<file path="config.mk">
export PLATFORM = asap7
export DESIGN_NAME = cpu_bus_interface
export DESIGN_NICKNAME = d
export VERILOG_FILES = /design/src/rtl/cpu_bus_interface_pkg.sv /design/src/rtl/cpu_bus_interface.sv
export SDC_FILE = /design/constraint.sdc
export NUM_CORES = 1
export LEC_CHECK = 0
export ABC_AREA = 1
export CAP_MARGIN = 0
export CORE_MARGIN = 1.2
export CORE_UTILIZATION = 50
export CORNER = TC
export CTS_CLUSTER_DIAMETER = 15
export CTS_CLUSTER_SIZE = 25
export DETAILED_ROUTE_END_ITERATION = 6
export DONT_BUFFER_PORTS = 1
export GPL_TIMING_DRIVEN = 0
export HOLD_SLACK_MARGIN = 8.0
export PLACE_DENSITY_LB_ADDON = 0.3
export SKIP_CTS_REPAIR_TIMING = 1
export SYNTH_ARGS = -nofsm -noshare
export SYNTH_HDL_FRONTEND = slang
export SYNTH_SLANG_ARGS = --single-unit
</file>
<file path="constraint.sdc">
# times in ps, capacitances in fF
create_clock -name clk -period 240 [get_ports clk]
set_input_delay 72 -clock clk [delete_from_list [all_inputs] [get_ports clk]]
set_output_delay 72 -clock clk [all_outputs]
set_load 0.5 [all_outputs]
</file>
<file path="src/rtl/cpu_bus_interface_pkg.sv">
// Shared codes for cpu_bus_interface: the I/O controller request codes (io_*)
// and the bus FSM state codes (bi_*), kept in step with the shared type.v.
package cpu_bus_interface_pkg;

  localparam logic [2:0] IO_IDLE        = 3'd0;
  localparam logic [2:0] IO_READ_BEGIN  = 3'd1;
  localparam logic [2:0] IO_READ_WAIT   = 3'd2;
  localparam logic [2:0] IO_WRITE_BEGIN = 3'd3;
  localparam logic [2:0] IO_WRITE_WAIT  = 3'd4;

  typedef enum logic [1:0] {
    BI_IDLE  = 2'd0,
    BI_READ  = 2'd1,
    BI_WRITE = 2'd2,
    BI_DONE  = 2'd3
  } bi_state_e;

endpackage

</file>
<file path="src/rtl/cpu_bus_interface.sv">
// Turns I/O controller read/write requests into strobe/ack bus transactions.
// Optional strobe timeout is built only when CPU_BUS_TIMEOUT_EN is defined.
module cpu_bus_interface
  import cpu_bus_interface_pkg::*;
#(
  parameter int ADDR_WIDTH     = 16,
  parameter int DATA_WIDTH     = 16,
  parameter int TIMEOUT_CYCLES = 255
) (
  input  logic                  clk,
  input  logic                  reset,
  input  logic [2:0]            io_state,
  input  logic [ADDR_WIDTH-1:0] cpu_addr,
  input  logic [DATA_WIDTH-1:0] cpu_wdata,
  output logic                  ready,
  output logic [DATA_WIDTH-1:0] cpu_rdata,
  output logic                  bus_error,
  output logic [ADDR_WIDTH-1:0] mem_addr,
  output logic [DATA_WIDTH-1:0] mem_wdata,
  output logic                  mem_rd,
  output logic                  mem_wr,
  input  logic                  mem_ack,
  input  logic [DATA_WIDTH-1:0] mem_rdata,
  output bi_state_e             dbg_state
);

  // Bus handshake: mem_rd/mem_wr are levels held until a rising clk edge sees
  // mem_ack=1; that edge completes the access and mem_rdata is valid with it.
  bi_state_e             state_q, state_d;
  logic                  mem_rd_q, mem_rd_d;
  logic                  mem_wr_q, mem_wr_d;
  logic                  ready_q, ready_d;
  logic [ADDR_WIDTH-1:0] mem_addr_q, mem_addr_d;
  logic [DATA_WIDTH-1:0] mem_wdata_q, mem_wdata_d;
  logic [DATA_WIDTH-1:0] cpu_rdata_q, cpu_rdata_d;
  logic                  expired;

`ifdef CPU_BUS_TIMEOUT_EN
  localparam int CNT_W = (TIMEOUT_CYCLES > 255) ? $clog2(TIMEOUT_CYCLES + 1) : 8;
  logic [CNT_W-1:0] cnt_q, cnt_d;
  logic             bus_error_q, bus_error_d;

  // The strobe has been up TIMEOUT_CYCLES cycles at the edge where this holds.
  assign expired = (cnt_q == CNT_W'(TIMEOUT_CYCLES - 1));
`else
  assign expired = 1'b0;
`endif

  always_comb begin
    state_d     = state_q;
    mem_rd_d    = mem_rd_q;
    mem_wr_d    = mem_wr_q;
    ready_d     = 1'b0;
    mem_addr_d  = mem_addr_q;
    mem_wdata_d = mem_wdata_q;
    cpu_rdata_d = cpu_rdata_q;
`ifdef CPU_BUS_TIMEOUT_EN
    cnt_d       = '0;
    bus_error_d = bus_error_q;
`endif
    case (state_q)
      BI_IDLE: begin
        if (io_state == IO_READ_BEGIN) begin
          mem_addr_d = cpu_addr;
          mem_rd_d   = 1'b1;
          state_d    = BI_READ;
`ifdef CPU_BUS_TIMEOUT_EN
          bus_error_d = 1'b0;
`endif
        end else if (io_state == IO_WRITE_BEGIN) begin
          mem_addr_d  = cpu_addr;
          mem_wdata_d = cpu_wdata;
          mem_wr_d    = 1'b1;
          state_d     = BI_WRITE;
`ifdef CPU_BUS_TIMEOUT_EN
          bus_error_d = 1'b0;
`endif
        end
      end
      BI_READ, BI_WRITE: begin
        // An ack on the expiry edge still counts as a normal completion.
        if (mem_ack) begin
          if (state_q == BI_READ) cpu_rdata_d = mem_rdata;
          mem_rd_d = 1'b0;
          mem_wr_d = 1'b0;
          ready_d  = 1'b1;
          state_d  = BI_DONE;
        end else if (expired) begin
          if (state_q == BI_READ) cpu_rdata_d = '1;
          mem_rd_d = 1'b0;
          mem_wr_d = 1'b0;
          ready_d  = 1'b1;
          state_d  = BI_DONE;
`ifdef CPU_BUS_TIMEOUT_EN
          bus_error_d = 1'b1;
`endif
        end else begin
`ifdef CPU_BUS_TIMEOUT_EN
          cnt_d = cnt_q + 1'b1;
`endif
        end
      end
      BI_DONE: begin
        state_d = BI_IDLE;
      end
      default: state_d = BI_IDLE;
    endcase
  end

  always_ff @(posedge clk or posedge reset) begin
    if (reset) begin
      state_q     <= BI_IDLE;
      mem_rd_q    <= 1'b0;
      mem_wr_q    <= 1'b0;
      ready_q     <= 1'b0;
      mem_addr_q  <= '0;
      mem_wdata_q <= '0;
      cpu_rdata_q <= '0;
`ifdef CPU_BUS_TIMEOUT_EN
      cnt_q       <= '0;
      bus_error_q <= 1'b0;
`endif
    end else begin
      state_q     <= state_d;
      mem_rd_q    <= mem_rd_d;
      mem_wr_q    <= mem_wr_d;
      ready_q     <= ready_d;
      mem_addr_q  <= mem_addr_d;
      mem_wdata_q <= mem_wdata_d;
      cpu_rdata_q <= cpu_rdata_d;
`ifdef CPU_BUS_TIMEOUT_EN
      cnt_q       <= cnt_d;
      bus_error_q <= bus_error_d;
`endif
    end
  end

`ifdef CPU_BUS_TIMEOUT_EN
  assign bus_error = bus_error_q;
`else
  assign bus_error = 1'b0;
`endif

  assign ready     = ready_q;
  assign cpu_rdata = cpu_rdata_q;
  assign mem_addr  = mem_addr_q;
  assign mem_wdata = mem_wdata_q;
  assign mem_rd    = mem_rd_q;
  assign mem_wr    = mem_wr_q;
  assign dbg_state = state_q;

endmodule

</file>
# After elaboration in Yosys (flattened, before gate mapping)
# Index checks and enable logic that the tools add are counted.
[totals] ff_bits=53 out_inout_bits=54 elab_cells=44
[op_classes] eq_ne=10 mux=16 bitwise_logic=1 n_reduce_logical=10
[ops] operator="two-way mux 16 bit" n=4
[ops] operator="AND reduction 3 bit" n=3
[ops] operator="!= test 2 bit (second input constant)" n=4
[ops] operator="two-way mux 1 bit" n=6
[ops] operator="two-way mux 2 bit" n=3
[ops] operator="case mux 2 bit (3 select lines)" n=1
[ops] operator="== test 2 bit (second input constant)" n=2
[ops] operator="case mux 1 bit (2 select lines)" n=2
[ops] operator="AND reduction 2 bit" n=2
[ops] operator="AND reduction 4 bit" n=1
[ops] operator="nonzero test 2 bit" n=2
[ops] operator="== test 3 x 1 -> 1 bit (second input constant)" n=1
[ops] operator="== test 3 x 2 -> 1 bit (second input constant)" n=1
[ops] operator="!= test 3 bit (second input constant)" n=1
[ops] operator="== test 2 x 1 -> 1 bit (second input constant)" n=1
[ops] operator="logical NOT 2 bit" n=1
[ops] operator="OR reduction 2 bit" n=1
[ops] operator="NOT 1 bit" n=1

# Longest topological paths before layout
[logic_depth] depth_word=4 depth_mapped=6 mapped_depth_nobuf=5

# Worst setup path after synthesis
# OpenSTA, ideal clock, no wires.
[synth_timing] kind="flip-flop to flip-flop" start="reg state_q[1], in the netlist dbg_state[1]" end="reg mem_wdata_q[10], in the netlist mem_wdata[10]" setup_time_ps=20.9 t_arrival_ps=193.4 required_time_ps=219.1 path_slack_ps=25.7 path_stages_with_launch=7 synth_period_minus_slack_ps=214.3 cell_sequence="DFFASRHQNx1 -> NAND2x2 -> INVx3 -> NAND2x2 -> BUFx12f -> OAI21x1 -> NAND2x2"
[synth_between] elab_chain_len=2
[synth_lines] item="start, declared" line="cpu_bus_interface.sv:29" source="bi_state_e state_q, state_d;"
[synth_lines] item="start signal, assigned" line="cpu_bus_interface.sv:124" source="state_q <= state_d;"
[synth_lines] item="logical NOT 2 bit" line="cpu_bus_interface.sv:61" source="case (state_q)"
[synth_lines] item="AND reduction 3 bit (no source line)"
[synth_lines] item="end signal, assigned" line="cpu_bus_interface.sv:129" source="mem_wdata_q <= mem_wdata_d;"
[synth_lines] item="end, declared" line="cpu_bus_interface.sv:34" source="logic [DATA_WIDTH-1:0] mem_wdata_q, mem_wdata_d;"
# Every way passes these cells.
# A chain may end at the register's enable or synchronous reset.

# Worst setup path in the final report
[layout_timing] start="reg state_q[1], in the netlist dbg_state[1]" end="out dbg_state[1]"
[layout_rtl] item="end, declared" line="cpu_bus_interface.sv:24" source="output bi_state_e dbg_state"
# No word-level cell between the ends.

==> impl_metrics.py <==
metrics = {
    "power": {
        "ir_drop_mv": 4.96,
        "power_mw": 1.06,
        "powerDensity_nw_per_um2": 21600,
        "power.leakage_nw": 31.9,
    },
    "die": {
        "coreArea_um2": 76.5,
        "row_count": 32,
        "die_y_um": 11.3,
        "die_w_um": 11.3,
        "initial_core_util_pct": 52.1,
        "die-area_um2": 128,
        "io_pins": 108,
    },
    "detailed_routing": {
        "wl_per_cell_um": 1.70,
        "postRouteWirelength_um": 734,
        "vias": 2458,
        "viasPerCell": 5.70,
        "drt-initial-drc-count": 41,
        "drt_pass1_iterations": 4,
        "drc": 0,
        "antenna_left": 0,
    },
    "global_routing": {
        "grt_overflow": 0,
        "grt_usage_pct": 6.84,
        "grt_pass1_vias": 2275,
        "grt_pass1_wl_um": 1110,
        "grt_max_degree": 30,
    },
    "critical_path": {
        "end_kind": "output port",
        "path_delay_family": "flip-flops",
        "crit_chain": "INVx2",
        "cpPeakStageDelay_ps": 88,
        "required_ps": 168,
        "worst_setup_path_start_kind": "register",
        "reg2reg_slack_ps": 9,
        "worstSetupPathType": "reg2out",
        "cp_slowest_cell": "DFFASRHQNx1",
        "worstPathMaxFanout": 4,
        "arrival_ps": 167,
        "path_buf_inv": 1,
    },
    "run_status": {
        "status": "completed",
    },
    "synth": {
        "synthSimpleGateAreaFrac_pct": 22.8,
        "synth_top_cell_by_area": "DFFASRHQNx1",
        "yosys_register_bits": 53,
        "synth_seq_area_share_pct": 50.4,
        "synthMostInstantiatedCell": "INVx1",
        "yosys.cell_types.count": 19,
        "syn-cell-area_um2": 39.9,
        "syn_inst": 256,
        "synthFlopType": "DFFASRHQNx1",
        "syn_area_per_cell_um2": 0.156,
        "yosysTopAreaCellShare_pct": 50.4,
        "synth-adder-area-share_pct": 0,
        "yosys-top-cells-area": "DFFASRHQNx1, OAI21x1, NAND2x1, NAND3x1, INVx1",
        "synth_comb_area_leader": "simple AND/OR/NAND/NOR gates",
        "async_reset_ff_share_pct": 100,
        "synthTopCellsByCount": "INVx1, DFFASRHQNx1, OAI21x1",
        "synth-compound-area-share_pct": 14.6,
        "synthXorXnorAreaFrac_pct": 0,
        "yosys_warnings": 1,
    },
    "timing": {
        "drv_slew": 0,
        "hold_viol_final": 0,
        "max_freq_ghz": 4.18,
        "setup_viol_count_final": 0,
        "rsz0062_at_grt": "true",
        "relSlewSlack_pct": 62.7,
        "fin_crit_sh_pct": 99.7,
        "holdWs_ps": 10.2,
        "fin_ws_ps": 0.711,
        "clock_skew_ps": 6.80,
        "post-route-min-period_ps": 239,
        "tightest_slew_ps": 119,
    },
    "cts": {
        "clk_pin_slew_ps": 48,
        "cts_max_level": 2,
        "cts_tree": "done",
        "clock_path_buffers": 2,
        "cts_buffers": 5,
        "clkLatencyLatePin_ps": 58,
        "cts_root_buffer": "BUFx2",
        "clock_sinks": 53,
    },
    "place": {
        "hpwl_um": 570,
        "gp_congestion": 0.530,
        "dp_slack_ps": 12.1,
        "port_buffers": 0,
    },
    "job": {
        "max_cap_viol_count": 0,
    },
    "cells_and_area": {
        "diodes": 0,
        "layout-drive-gt1-share_pct": 25.6,
        "synthToLayoutAreaGrowth_pct": 22.5,
        "nFillCells": 392,
        "final_nets": 420,
    },
    "min_path": {
        "hold_path_class": "in2reg",
    },
}
metal layers:
layer / global-route usage, % / routed length, um / part of all wire [%]
M2: 14.4 / 237 / 32
M3: 12.3 / 341 / 46
M4: 3.80 / 97 / 13
M5: 3.54 / 57 / 7.8
M6: 0 / 0 / 0
M7: 0 / 0 / 0
area by class of cell:
type,count,area (um2),share of cell area (%)
Clock buffer,6,0.539,1.10
Timing Repair Buffer,51,4.13,8.44
Clock inverter,2,0.160,0.328
Multi-Input combinational cell,128,14.9,30.5
Inverter,59,2.70,5.52
Tie cell,54,2.36,4.83
Tap cell,64,1.87,3.82
Buffer,14,2.11,4.33
Sequential cell,53,20.1,41.1
state kept, by name (all words and copies together) (netlist names):
register	flops
ready	1
mem_wdata	16
mem_rd	1
dbg_state	2
mem_wr	1
mem_addr	16
cpu_rdata	16
cells by family after synthesis:
family          Yosys count
buf+inv                  73
other cells               2
flops                    53
simple gates             78
compound gates           50
power breakdown:
part / leakage [nW] / switching, mW / total (mW) / internal, mW
combinational: 22.1 / 0.238 / 0.414 / 0.176
sequential: 9.00 / 0.0850 / 0.522 / 0.437
clock: 0.759 / 0.0817 / 0.121 / 0.0393
worst paths after layout:
| kind | start | end | cells after the start |
|---|---|---|---|
| max reg2reg | dbg_state[1]$_DFFE_PP0P_ | dbg_state[0]$_DFFE_PP0P_ | 6 |
| min reg2reg | cpu_rdata[4]$_DFFE_PP0P_ | cpu_rdata[4]$_DFFE_PP0P_ | 1 |
| max | dbg_state[1]$_DFFE_PP0P_ | dbg_state[1] | 1 |
| min | cpu_addr[2] | mem_addr[2]$_DFFE_PP0P_ | 2 |
| max in group asynchronous | reset | mem_wdata[8]$_DFFE_PP0P_ | 3 |
| min in group asynchronous | reset | cpu_rdata[8]$_DFFE_PP0P_ | 2 |
placed cells by master (no fill, tap or decap), drive strengths merged:
master	instances
TIELO	1
NOR2	2
AND3	1
NAND3	19
NAND2	54
INV	61
BUF	71
OR3	2
TIEHI	53
DFFASRHQN	53
OAI21	50
per-stage QoR:
step / cell area (um2) / instances / setup TNS, ps / utilization (%)
after floorplan: 42.2 / 308 / 0 / -
after global placement: 44.0 / 372 / -13.8 / 57.5
after detailed placement: 44.4 / 373 / 0 / 58.0
after CTS: 45.1 / 381 / -1.22 / 58.9
after global routing: 48.9 / 431 / -12.3 / 63.9
final: 48.9 / 431 / 0 / 63.9
Note: power is estimated with default switching activity, not from simulation.
